===== config.mk =====
export PLATFORM = asap7
export DESIGN_NAME = down_timer
export DESIGN_NICKNAME = d
export VERILOG_FILES = /design/src/rtl/down_timer.sv
export SDC_FILE = /design/constraint.sdc
export NUM_CORES = 1
export LEC_CHECK = 0
export BUFFER_PORTS_ARGS = -buffer_cell BUFx2_ASAP7_75t_R
export CORE_MARGIN = 1
export CORE_UTILIZATION = 45
export CORNER = BC
export CTS_BUF_LIST = BUFx8_ASAP7_75t_R BUFx16f_ASAP7_75t_R
export DETAILED_ROUTE_END_ITERATION = 10
export GPL_ROUTABILITY_DRIVEN = 0
export PLACE_DENSITY = 0.65
export SETUP_SLACK_MARGIN = 5.0
export SLEW_MARGIN = 40
export SYNTH_ARGS = -nofsm -noshare
export SYNTH_HDL_FRONTEND = slang
export SYNTH_SLANG_ARGS = --single-unit

===== constraint.sdc =====
# times in ps, capacitances in fF
create_clock -name clk -period 410 [get_ports clk]
set_input_delay 20.5 -clock clk [delete_from_list [all_inputs] [get_ports clk]]
set_output_delay 20.5 -clock clk [all_outputs]
set_load 5 [all_outputs]

===== src/rtl/down_timer.sv =====
// Loadable down-counter with one-shot/periodic modes, pause/resume and a terminal done pulse.
// Optional tick prescaler is enabled by defining DOWN_TIMER_PRESCALE_EN.
module down_timer #(
   parameter int WIDTH      = 8,
   parameter int PRESCALE_W = 4
) (
   input  logic                  clk,
   input  logic                  reset,
   input  logic                  load_valid,
   output logic                  load_ready,
   input  logic [WIDTH-1:0]      load_value,
   input  logic                  start,
   input  logic                  stop,
   input  logic                  periodic,
   input  logic [PRESCALE_W-1:0] prescale,
   output logic [WIDTH-1:0]      count,
   output logic                  busy,
   output logic                  done
);

   typedef enum logic [1:0] {IDLE, RUN, HOLD} state_t;

   state_t           state, state_n;
   logic [WIDTH-1:0] reload, reload_n, count_n, eff_count;
   logic             done_n, handshake, tick;

   assign load_ready = (state != RUN);
   assign handshake  = load_valid & load_ready;
   assign eff_count  = handshake ? load_value : count;

`ifdef DOWN_TIMER_PRESCALE_EN
   logic [PRESCALE_W-1:0] psc, psc_n;
   assign tick = (psc == prescale);
`else
   logic unused_prescale;
   assign unused_prescale = ^prescale;
   assign tick = 1'b1;
`endif

   always_comb begin
      state_n  = state;
      count_n  = count;
      reload_n = reload;
      done_n   = 1'b0;
`ifdef DOWN_TIMER_PRESCALE_EN
      psc_n    = psc;
`endif
      if (handshake) begin
         count_n  = load_value;
         reload_n = load_value;
      end
      case (state)
         IDLE, HOLD: begin
            if (start && !stop && eff_count != '0) begin
               state_n = RUN;
`ifdef DOWN_TIMER_PRESCALE_EN
               // HOLD resumes mid-period; only a fresh start restarts the divider
               if (state == IDLE) psc_n = '0;
`endif
            end
         end
         RUN: begin
            if (stop) begin
               state_n = HOLD;
            end else begin
`ifdef DOWN_TIMER_PRESCALE_EN
               psc_n = tick ? '0 : psc + PRESCALE_W'(1);
`endif
               if (tick) begin
                  if (count > WIDTH'(1)) begin
                     count_n = count - WIDTH'(1);
                  end else if (count == WIDTH'(1)) begin
                     done_n = 1'b1;
                     if (periodic && reload != '0) begin
                        count_n = reload;
                     end else begin
                        count_n = '0;
                        state_n = IDLE;
                     end
                  end else begin
                     count_n = '0;
                     state_n = IDLE;
                  end
               end
            end
         end
         default: state_n = IDLE;
      endcase
   end

   always_ff @(posedge clk) begin
      if (reset) begin
         state  <= IDLE;
         count  <= '0;
         reload <= '0;
         busy   <= 1'b0;
         done   <= 1'b0;
`ifdef DOWN_TIMER_PRESCALE_EN
         psc    <= '0;
`endif
      end else begin
         state  <= state_n;
         count  <= count_n;
         reload <= reload_n;
         busy   <= (state_n == RUN);
         done   <= done_n;
`ifdef DOWN_TIMER_PRESCALE_EN
         psc    <= psc_n;
`endif
      end
   end

endmodule


==> results of run 1 <==
[tightest hold or removal path: cells and delay by family]
kind                   cells  cell delay (ps)
buffers and inverters      1               12
and+or+nand+nor            1                9
AOI/OAI and AO/OA          1                8
[cell usage after synthesis (2+ instances only)]
cell type,number,area [sq um]
DFFHQNx1,19,5.54
INVx1,16,0.700
AOI211x1,13,2.27
AO21x1,12,1.05
NOR2x1,10,0.875
OA211x2,9,1.05
OA21x2,7,0.714
OR3x1,6,0.525
BUFx2,5,0.365
AND3x1,4,0.350
NAND2x1,4,0.350
OR4x1,3,0.306
AND4x1,2,0.204
AND5x1,2,0.233
BUFx3,2,0.175
OAI21x1,2,0.233
OR2x2,2,0.175
[registers in the layout, summed over array words and instances (netlist names)]
name,flops
count,8
reload,8
state,2
done,1
[cells by family (layout without fill, tap and decap cells)]
group | count (synthesis) | count (layout) | synth area share, %
AOI/OAI and AO/OA | 44 | 44 | 32.4
xor gates and xnor gates | 3 | 3 | 2.91
buffers and inverters | 25 | 45 | 8.46
DFF | 19 | 19 | 32.5
and+or+nand+nor | 39 | 39 | 23.8
[metrics by stage]
stage | area, sq um | hold slack (ps) | utilization (%)
after floorplan | 17.1 | 26.8 | -
after global placement | 19.4 | 41.1 | 53.5
after detailed placement | 19.4 | 41.6 | 53.5
after CTS | 20.0 | 4.89 | 55.1
after global routing | 20.0 | 4.82 | 55.1
final | 20.0 | 4.48 | 55.1
[cell type report]
class                   count  area [sq um]
clock inverters             1        0.0437
clock buffers               3         0.525
repair buffers             24          1.75
multi-input cells          86          10.1
fillers                   194          16.3
inverters                  17         0.758
flip-flops and latches     19          5.54
well taps                  44          1.28
[cells in the final DEF, fill, tap and decap left out, types with 3 or more instances in the layout]
cell type and instances:
NOR2x1 10, OA211x2 9, BUFx2 24, AO21x1 12, BUFx8 3, OR3x1 6
OR4x1 3, DFFHQNx1 19, OA21x2 7, AOI211x1 13, INVx1 17, AND3x1 4
NAND2x1 4
[where the power goes]
part           switching (mW)  leakage [nW]  total [mW]  internal, mW
sequential            0.00965          3.06      0.0873        0.0776
combinational          0.0316          7.29      0.0600        0.0284
clock                  0.0246         0.473      0.0584        0.0338
[per-layer routing]
layer | share of wire (%) | vias to the layer above | track usage [%]
M1 | - | 508 | -
M2 | 43 | 679 | 14.8
M3 | 46 | 62 | 12.7
M4 | 7.6 | 13 | 2.66
M5 | 2.9 | 0 | 2.01
M6 | 0 | 0 | 0
M7 | 0 | - | 0
[worst paths after layout]
| kind | endpoint | slack, ps |
|---|---|---|
| hold / removal | reload[1] | 4 |
| setup reg to reg | count[2] | 213 |
| hold reg to reg | reload[4] | 44 |
| setup / recovery | count[2] | 213 |
==> impl.org, run 1 <==
** Outcome
- Status :: finished clean

** Floorplanning
- Floorplan die height :: a little over 8 microns
- Core outline area :: around 36 sq um
- Number of ports placed on the die boundary :: 29
- Initial core utilization :: between 40% and 50%
- Overall die area :: roughly 67 sq um
- Standard-cell rows :: 22
- Die extent in x :: roughly 8.2 microns

** Cells and area
- Number of nets in the layout :: ~170
- From synthesis to final layout, the design area changed by 17.1%.
- Layout cell share with drive strength beyond 1 :: between 30% and 40%
- Layout Cells excl Fill :: roughly 190
- Ant diodes :: 0

** Global routing
- Global-route wire length before repair :: between 500 and 600 microns
- Entering global routing, the biggest net connects 21 pins.
- Summed over all layers, the global routing overflow is 0.
- The via count of the first global-routing pass came to around 1200.
- For this run, the total global-route usage over all layers was measured as under 10%.

** Power
- Max IR drop VDD :: about 2.7 mV
- Cell leakage power :: ~11 nW
- The completed layout was analyzed and its total power is slightly above 0.2 mW.
- In this run the power density over the cells is around 10000 nW/um^2.

** Placed design
- In this run, placement finished with an instance count of 190.
- Prior to clock tree synthesis, the placed netlist has a worst setup slack of approximately 210 ps.
- Input and output buffers added on the ports amount to 24.
- Placed wire-length estimate after detailed placement :: 256 microns

** CTS
- Buffers inserted during clock tree synthesis total 3.
- CTS placed an instance of BUFx8 at the clock tree root.
- Post-CTS resize count :: 0
- At the later pin of the worst-skew pair, clock insertion delay measures around 34 ps.
- For this design, the CTS-stage hold fixing added 0 buffers.
- Buffers inserted during post-CTS setup optimization :: 0
- In this run the number of H-tree levels came out at 1.
- Maximum buffer depth of the clock tree :: 2
- Sink count of the clock tree :: 19
- Clock-pin slew of the registers on the worst-case setup and hold paths :: between 10 and 15 ps
- Clock tree from TritonCTS :: done

** Min path
- The startpoint identified for the worst hold timing path is load_value[1].
- Counting instances, the worst hold path has a depth of 3.
- Hold Path Class :: in -> reg

** Setup path
- Worst flop-to-flop path startpoint :: state[1]
- Max incr delay on CP :: slightly above 60 ps
- Cell depth of the worst flop-to-flop path :: 5
- Critical path arrival :: 219 ps
- Endpoint required time on the critical path :: roughly 430 ps
- The critical path runs through a total of 5 cells.
- The slowest stage of the critical path belongs to the cell OAI21x1.
- Worst setup path class :: reg -> reg
- Kind of capture point of the worst setup path :: register
- Walking the worst path, the cells encountered are INVx1 -> OAI21x1 -> NOR2x1 -> AO21x1 -> AOI211x1.
- In this design, the largest share of critical-path delay is due to compound AO/OA/AOI/OAI gates.
- The number of buffers and inverters on the critical path is 1.
- Element type at the critical path start :: register
- The most critical setup path has its startpoint at state[1].
- Of all nets on the critical path, the largest fanout is 20.

** STA
- Transition at the pin with the smallest max-transition slack :: around 130 ps
- The final count of pins violating max slew was 0.
- The final hold violation count was 0.
- Static timing analysis puts the maximum clock frequency at between 5 and 6 GHz.
- Worst clock skew :: between 1 and 1.5 ps
- Endpoints failing setup :: 0
- In this run the tightest slew margin relative to its limit is between 50% and 60%.
- Across all setup checks in the final design, the least slack found is 213 ps.
- For the final routed database, the setup TNS stands at 0 ps.
- Unrepaired setup endpoints after global routing :: false
- Part of the cycle the worst path needs :: around 48%
- The worst path needs 197 ps of the cycle, external delays included.

** Drt
- Total wirelength of the detailed-routed design :: between 300 and 400 microns
- Antenna-violating nets left :: 0
- Dividing the detail-routed wire length by the instance count gives around 1.8 microns.
- Routed M2 length :: approximately 150 microns
- Routed wire length on M3 :: 157 microns
- Total vias in the final route :: 1262
- Via density :: between 6 and 7
- After the first detailed-routing iteration, the DRC count stood at 48.
- The pre-antenna-repair detailed-routing pass consisted of 2 iterations.
- In the detailed route, the total length drawn on M4 is 26 microns.
- After detailed routing, the number of remaining DRC violations is 0.

** Synthesis
- Count of yosys warnings during synthesis :: 1
- Synthesis handed over a netlist of 130 instances.
- Sequential elements use approximately 32% of the synthesized area.
- Mean cell area of the mapped netlist :: between 0.1 and 0.15 sq um
- In the synthesized netlist the async set-or-reset flop fraction comes to 0%.
- Counting every net in the synthesized netlist gives ~150.
- For this run, the leading register cell type out of synthesis is DFFHQNx1.
- Register bit count reported by yosys :: 19
- The synthesized netlist occupies a cell area of between 15 and 20 sq um.
- Counting distinct cell types in the post-synthesis netlist gives 29.

** Job
- Count of max-cap constraint violations :: 0
Note: power is estimated with default switching activity, not from simulation.
==> inputs of run 2 (changes only) <==
Settings changed: ABC_AREA set to 1.
Clock period 410 ps to 193 ps, I/O delays scaled along.
==> run 2 against run 1 <==
Net effect:
- final cell count is 28% higher
- sequential power rose by 98%
- utilization up 4.5 points
- critical path type unchanged
- hold slack lost 2.3 ps
- combinational power rose to 2.7 times the previous value
- setup slack got worse by 210 ps
- register-to-register slack got worse by 210 ps
- sequential share of layout area down 4.0 points
- die area increased by 4.8%
- via count increased by 11%
- global-route usage up 0.36 points
==> impl.org, run 2 <==
** Synthesis
- The share of flip-flops with an asynchronous set or reset is 0% (unchanged).
- The synthesis-stage register bit count was 19 (unchanged).
- Top-area cell type share of the netlist area :: 30.5% (-2.0 points)
- After synthesis, the most frequently instantiated cells are 35 x NAND2x1, 19 x DFFHQNx1, 17 x AOI21x1, 17 x INVx1, 13 x AO21x1.
- Ranked by total cell area, the synthesized netlist is headed by DFFHQNx1 31%, NAND2x1 17%, AOI21x1 11%.
- The synthesized net count was 176 (+19%).
- Among all flip-flop cells after synthesis, the most frequent one is DFFHQNx1.
- The cell area after synthesis came to 18.2 sq um (+6.4%).
- Mean cell area of the mapped netlist :: 0.115 sq um (-12%)
- The synthesis warning total was 1 (unchanged).
- Fraction of the yosys area taken by sequential cells :: 30.5% (-2.0 points)
- By instance count, the leading cell after synthesis is NAND2x1.
- The synthesized design spends more area on one cell type than any other, namely DFFHQNx1.
- The number of library cell types mapped by synthesis is 19 (-34%).
- Synth Instances :: 158 (+22%)

** Global routing
- Global-route wire length before repair :: 619 microns (+10%)
- The via count of the first global-routing pass came to 1480 (+22%).
- The remaining global-route overflow came to 0 (unchanged).
- The maximum number of pins on one net before global-route repair came to 12 (-43%).
- Tot GR Track Use :: 6.96% (+0.36 points)

** STA
- Shortest clock period the worst path allows after layout :: 186 ps (-11.5 ps)
- The final hold violation count was 0 (unchanged).
- The total negative slack is 0 ps (unchanged).
- Part of the cycle the worst path needs :: 96.3% (+48 points)
- The highest achievable clock rate was 5.38 GHz (+6.2%).
- The transition time of the tightest slew-check pin is 68.0 ps (-61.9 ps).
- Setup repair after global routing could not meet its margin everywhere.
- Endpoints failing setup :: 0 (unchanged)
- The clock skew is 1.27 ps (-0.0228 ps).
- Max-Slew Margin vs Limit :: 78.8% (+19 points)
- The final count of pins violating max slew was 0 (unchanged).
- The final hold slack came to 2.19 ps (-2.29 ps).

** Cells and area
- Synthesis-to-layout area growth :: 28.8%
- The area of combinational cells with multiple inputs came to 11.3 sq um (+12%).
- The largest registers in the layout are count: 8 flops, reload: 8 flops, state: 2 flops.
- Storage cell area :: 5.55 sq um (+0.26%)
- The post-layout net count is 222 (+31%).
- The fill cell instance count of the final layout was 239 (+23%).
- Most common library cell in the layout ignoring fill and taps :: NAND2x1
- The antenna cell count was 0 (unchanged).
- Leaving out fill and tap cells, the most frequent cells in the layout are 35 x NAND2x1, 27 x BUFx2, 18 x DFFHQNx1.
- The final standard cell utilization of the core came to 59.6% (+4.5 points).
- The fraction of layout cells with a size suffix above 1 was 35.0% (-0.36 points).

** CTS
- The number of clock sinks seen by CTS came to 19 (unchanged).
- The number of levels in the clock H-tree was 1 (unchanged).
- The number of resized instances in the post-cts repair step is 0 (unchanged).
- The maximum clock insertion buffer count was 2 (unchanged).
- Number of buffers created by CTS :: 3 (unchanged)
- Clock-pin slew of the registers on the worst-case setup and hold paths :: 12 ps (about the same)
- CTS root buffer :: BUFx8
- TritonCTS built the clock tree.
- Clk Latency, worst-skew pair :: 34 ps (about the same)

** Power
- Pwr dens :: 19700 nW/um^2 (+91%)
- Max IR drop VDD :: 5.91 mV (+120%)
- The total chip power is 0.461 mW (+120%).
- Cell leakage power :: 15.3 nW (+41%)

** Setup path
- The worst setup path is launched from a register.
- The worst endpoint data arrival time is 210 ps (-9 ps).
- Endpoint required time on the critical path :: 217 ps (-214 ps)
- The biggest fanout along the worst timing path was 8 (-60%).
- Kind of capture point of the worst setup path :: register
- By startpoint and endpoint, the worst setup path is classified as reg -> reg.

** Drt
- The detail-routed via count per cell came to 5.63 (-13%).
- The remaining routing DRC violations was 0 (unchanged).
- Per-cell routed wire length :: 1.45 microns (-18%)
- The antenna violation net count after detailed routing came to 0 (unchanged).
- Total wirelength of the detailed-routed design :: 360 microns (+5.6%)
- Total vias in the final route :: 1403 (+11%)
- Detailed Routing Iterations Pass 1 :: 2 (unchanged)
- The first-iteration detailed-routing DRC count came to 9 (-81%).

** Floorplanning
- Die extent in x :: 8.35 microns (+2.4%)
- Floorplan die height :: 8.35 microns (+2.4%)
- The number of top-level pins is 29 (unchanged).
- The die footprint is 69.7 sq um (+4.8%).
- The initial core utilization was 46.3% (-0.80 points).
- Standard-cell rows :: 23 (+4.5%)
- The placeable core region was 39.2 sq um (+8.2%).

** Outcome
- The run finished with clean final reports.

** Placed design
- Buffers added on ports :: 24 (unchanged)
- Placed wire-length estimate after detailed placement :: 305 microns (+19%)

** Job
- The number of max-capacitance violations reported was 0 (unchanged).

** Min path
- Hold Path Class :: in -> reg
[run 2: cell count changes in the layout (fill, tap and decap cells not counted), moves of 5 or more]
cell / change
NAND2x1: +31
AOI21x1: +17
BUFx3: +16
AOI211x1: -13
OA211x2: -9
AND2x2: +5
[run 2: final timing paths]
kind,from,end,slack [ps],cells past startpoint
min,start,state[0],2,4
max,state[0],state[1],7,9
max reg2reg,state[0],state[1],7,9
min reg2reg,reload[1],reload[1],49,2
[run 2: timing repair]
item / CTS / global route
hold endpoints to repair: 9 / 0
endpoints found under the setup margin: 1 / 2
hold buffers: 3 / 0
setup buffers: 1 / 2
pin swaps: 4 / 7
[run 2: final cells by class]
| type | count | area share (%) |
|---|---|---|
| well taps | 46 | 5.74 |
| repair buffers | 45 | 15.7 |
| clock buffers | 3 | 2.25 |
| inverters | 19 | 3.93 |
| flip-flops and latches | 19 | 23.8 |
| multi-input cells | 116 | 48.4 |
| clock inverters | 1 | 0.250 |
[run 2: metrics by stage]
| step | worst slack, ps | area, sq um | cells |
|---|---|---|---|
| after floorplan | 5.44 | 18.2 | 158 |
| after global routing | -2.67 | 23.4 | 249 |
| after detailed placement | 4.17 | 22.3 | 239 |
| after global placement | 5.49 | 22.3 | 239 |
| after CTS | 5.10 | 23.2 | 247 |
| final | 7.10 | 23.4 | 249 |
[run 2: kinds of logic after synthesis]
family,count (synthesis),share of synthesized area [%]
buffers and inverters,23,7.15
AO/OA/AOI/OAI,47,27.2
XOR/XNOR,3,2.65
flip-flops,19,30.5
AND/OR/NAND/NOR,66,32.4
[run 2: worst max-delay path, stage by stage, from the launching register on]
cell and delay (ps):
DFFHQNx2 53, INVx5 9, AOI21x1 24, NAND2x1 25
NAND2x1 12, NOR2x1 10, NAND2x1 9, OAI21x1 14
NAND2x1 10, AOI21x1 8
[run 2: where the power goes]
group          leakage (nW)  total [mW]  switching [mW]  internal, mW
Clock                 0.489       0.126          0.0534        0.0723
Sequential             3.13       0.173         0.00967         0.163
Combinational          11.7       0.162          0.0898        0.0725
Total                  15.3       0.461           0.153         0.308
[run 2: layer usage]
layer | wire length [microns] | vias to the layer above | part of all wire [%] | track usage [%]
M4 | 34 | 16 | 9.4 | 2.54
M5 | 13 | 0 | 3.6 | 2.10
M1 | - | 604 | - | -
M6 | 0 | 0 | 0 | 0
M3 | 173 | 61 | 48 | 14.0
M7 | 0 | - | 0 | 0
M2 | 139 | 722 | 39 | 15.2
==> inputs of run 3 (changes only) <==
==> constraint.sdc (replaced) <==
# times in ps, capacitances in fF
create_clock -name clk -period 193 [get_ports clk]
set_input_delay 38.6 -clock clk [delete_from_list [all_inputs] [get_ports clk]]
set_output_delay 38.6 -clock clk [all_outputs]
set_load 5 [all_outputs]
==> run 3 against run 2 <==
Net effect:
- sequential power about the same
- critical endpoint unchanged
- final area increased by 0.62%
- hold slack gained 20 ps
- final cell count is 0.80% higher
- combinational power about the same
- flip-flop and latch count is the same
- sequential share of layout area down 0.15 points
- register-to-register slack is essentially flat
- non-clock buffer count grew 2
- count of clock-buffer cells in the layout unchanged
==> impl.org, run 3 (synthesis gave the netlist of run 2 again) <==
** Drt
- Via density :: 5.61 (-0.44%)
- Post-route DRC :: 0 (unchanged)
- The M3 routed wirelength came to 169 microns (-2.3%).
- Antenna-violating nets left :: 0 (unchanged)
- Total vias in the final route :: 1408 (+0.36%)
- Routed M2 length :: 143 microns (+2.9%)
- Detailed Routing Iterations Pass 1 :: 2 (unchanged)
- The wire length on M4 is 31 microns (-8.8%).
- Total wirelength of the detailed-routed design :: 358 microns (-0.56%)
- Initial DRC count :: 17 (+8)
- Per-cell routed wire length :: 1.43 microns (-1.3%)

** Power
- Cell leakage power :: 15.4 nW (+1.0%)
- The total power density per cell area came to 19500 nW/um^2 (-0.99%).
- Max IR drop VDD :: 5.40 mV (-8.6%)

** Global routing
- The maximum number of pins on one net before global-route repair came to 11 (-1).
- Tot GR Track Use :: 6.96% (about the same)
- The wire length of the first global-routing pass came to 607 microns (-1.9%).
- The remaining global-route overflow was 0 (unchanged).
- The via count of the first global-routing pass was 1415 (-4.4%).

** Placed design
- The number of placed cells counting well taps came to 236 (-1.3%).
- Buffers added on ports :: 24 (unchanged)
- The placed wire-length estimate is 295 microns (-3.3%).
- Post-Place Setup Slack :: -2.61 ps (-6.78 ps)

** CTS
- The number of clock sinks seen by CTS came to 19 (unchanged).
- Clock tree from TritonCTS :: done
- CTS H-tree lvls :: 1 (unchanged)
- The number of buffers added by the clock tree synthesis step is 3 (unchanged).
- The clock transition at the register clock pins on the worst setup and hold paths after CTS was 12 ps (about the same).
- The maximum clock insertion buffer count is 2 (unchanged).
- Clk Latency, worst-skew pair :: 34 ps (about the same)
- Number of buffers inserted by hold repair at cts :: 0 (-3)
- CTS root buffer :: BUFx8
- The number of resized instances in the post-cts repair step came to 0 (unchanged).

** Floorplanning
- Die extent in x :: 8.35 microns (unchanged)
- Core outline area :: 39.2 sq um (unchanged)
- The height of the chip came to 8.35 microns (unchanged).
- The number of top-level pins was 29 (unchanged).
- Overall die area :: 69.7 sq um (unchanged)
- Initial core utilization :: 46.3% (unchanged)
- The number of cell rows came to 23 (unchanged).

** STA
- The clock skew came to 1.85 ps (+0.583 ps).
- Final sum of negative setup slack :: 0 ps (unchanged)
- Unrepaired setup endpoints after global routing :: true
- The transition time of the tightest slew-check pin is 67.0 ps (-1.01 ps).
- Maximum clock rate :: 5.38 GHz (about the same)
- Post-layout worst setup margin :: 7.19 ps (+0.0883 ps)
- The final cycle utilization of the critical path is 96.3% (about the same).
- Max-Slew Margin vs Limit :: 79.1% (+0.31 points)
- Worst hold slack after final layout :: 22.6 ps (+20.5 ps)
- Endpoints failing setup :: 0 (unchanged)
- The final hold violation count is 0 (unchanged).
- The final count of pins violating max slew came to 0 (unchanged).
- The clock period minus worst slack was 186 ps (-0.0883 ps).

** Setup path
- The critical path is of the reg -> reg type.
- The worst endpoint data arrival time was 211 ps (about the same).
- Max incr delay on CP :: 53 ps (about the same)
- Endpoint required time on the critical path :: 218 ps (about the same)
- Walking the worst path, the cells encountered are INVx5 -> AOI21x1 -> NAND2x1 -> NAND2x1 -> NOR2x1 -> NAND2x1 -> OAI21x1 -> NAND2x1 -> AOI21x1.
- Worst R2R Setup Slack :: 7 ps (about the same)
- CP top delay family :: simple AND/OR/NAND/NOR gates
- Worst Path Buf+Inv :: 1 (unchanged)
- Peak fanout along the critical path :: 8 (unchanged)
- Counting stages on the worst path, the most repeated cell is NAND2x1.
- Beginning of the critical path :: state[0]
- STA classifies the critical path startpoint as a register.
- CP max-delay cell :: DFFHQNx2
- The worst register-to-register path begins at state[0].
- Kind of capture point of the worst setup path :: register

** Cells and area
- The fill cell instance count of the final layout was 210 (-12%).
- Synthesis-to-layout area growth :: 29.6%
- Total area of multi-input combinational cells :: 11.3 sq um (unchanged)
- Most common library cell in the layout ignoring fill and taps :: NAND2x1
- The post-layout net count was 224 (+0.90%).
- Largest registers :: count: 8 flops, reload: 8 flops, state: 2 flops
- Storage cell area :: 5.55 sq um (unchanged)
- Layout Cells excl Fill :: 251 (+0.80%)
- The library cells used most frequently in the layout, excluding fill and tap cells, are 35 x NAND2x1, 24 x BUFx2, 22 x BUFx3.
- Layout cell share with drive strength beyond 1 :: 35.1% (+0.15 points)
- The antenna cell count was 0 (unchanged).

** Outcome
- Status :: finished clean

** Min path
- In this run the most critical hold path is launched from stop.
- Hold Path Class :: in -> reg

** Job
- Count of max-cap constraint violations :: 0 (unchanged)
## run 3: layout make-up
cell class | instances | share of cell area [%]
multi-input combinational | 116 | 48.1
sequential | 19 | 23.6
timing repair buffer | 47 | 16.2
tap | 46 | 5.70
inverter | 19 | 3.91
clock buffer | 3 | 2.23
clock inverter | 1 | 0.186
## run 3: power breakdown
group          switching (mW)  internal [mW]  leakage (nW)
clock                  0.0506         0.0718         0.473
combinational          0.0898         0.0741          11.8
sequential            0.00955          0.163          3.13
## run 3: worst min-delay path: cells and delay by family
family | cells | cell delay [ps]
buffers and inverters | 1 | 12
AND/OR/NAND/NOR | 1 | 9
AO/OA/AOI/OAI | 1 | 8
## run 3: layer usage
metal,track usage [%],share of wire [%],vias to the layer above
M3,13.9,47,65
M6,0,0,0
M5,2.35,3.6,0
M2,15.0,40,719
M1,-,-,608
M4,2.66,8.7,16
M7,0,0,-
## run 3: repair_timing
item | 4_1_cts | 5_1_grt
endpoints found under the setup margin | 1 | 2
setup buffers | 4 | 7
pin swaps | 8 | 16
## run 3: path summary, 6_finish.rpt
| kind | endpoint | depth (start not counted) |
|---|---|---|
| worst max-delay path | state[1] | 9 |
| worst min-delay path | state[1] | 3 |
| worst max register to register | state[1] | 9 |
| worst min register to register | reload[1] | 2 |
## run 3: through the flow
step / utilization [%] / total power, mW / instance area, sq um
after global placement: 56.0 / 0.331 / 22.0
after global routing: 59.9 / 0.472 / 23.5
after floorplan: - / 0.298 / 18.2
after CTS: 58.4 / 0.455 / 22.9
after detailed placement: 56.0 / 0.332 / 22.0
final: 59.9 / 0.459 / 23.5
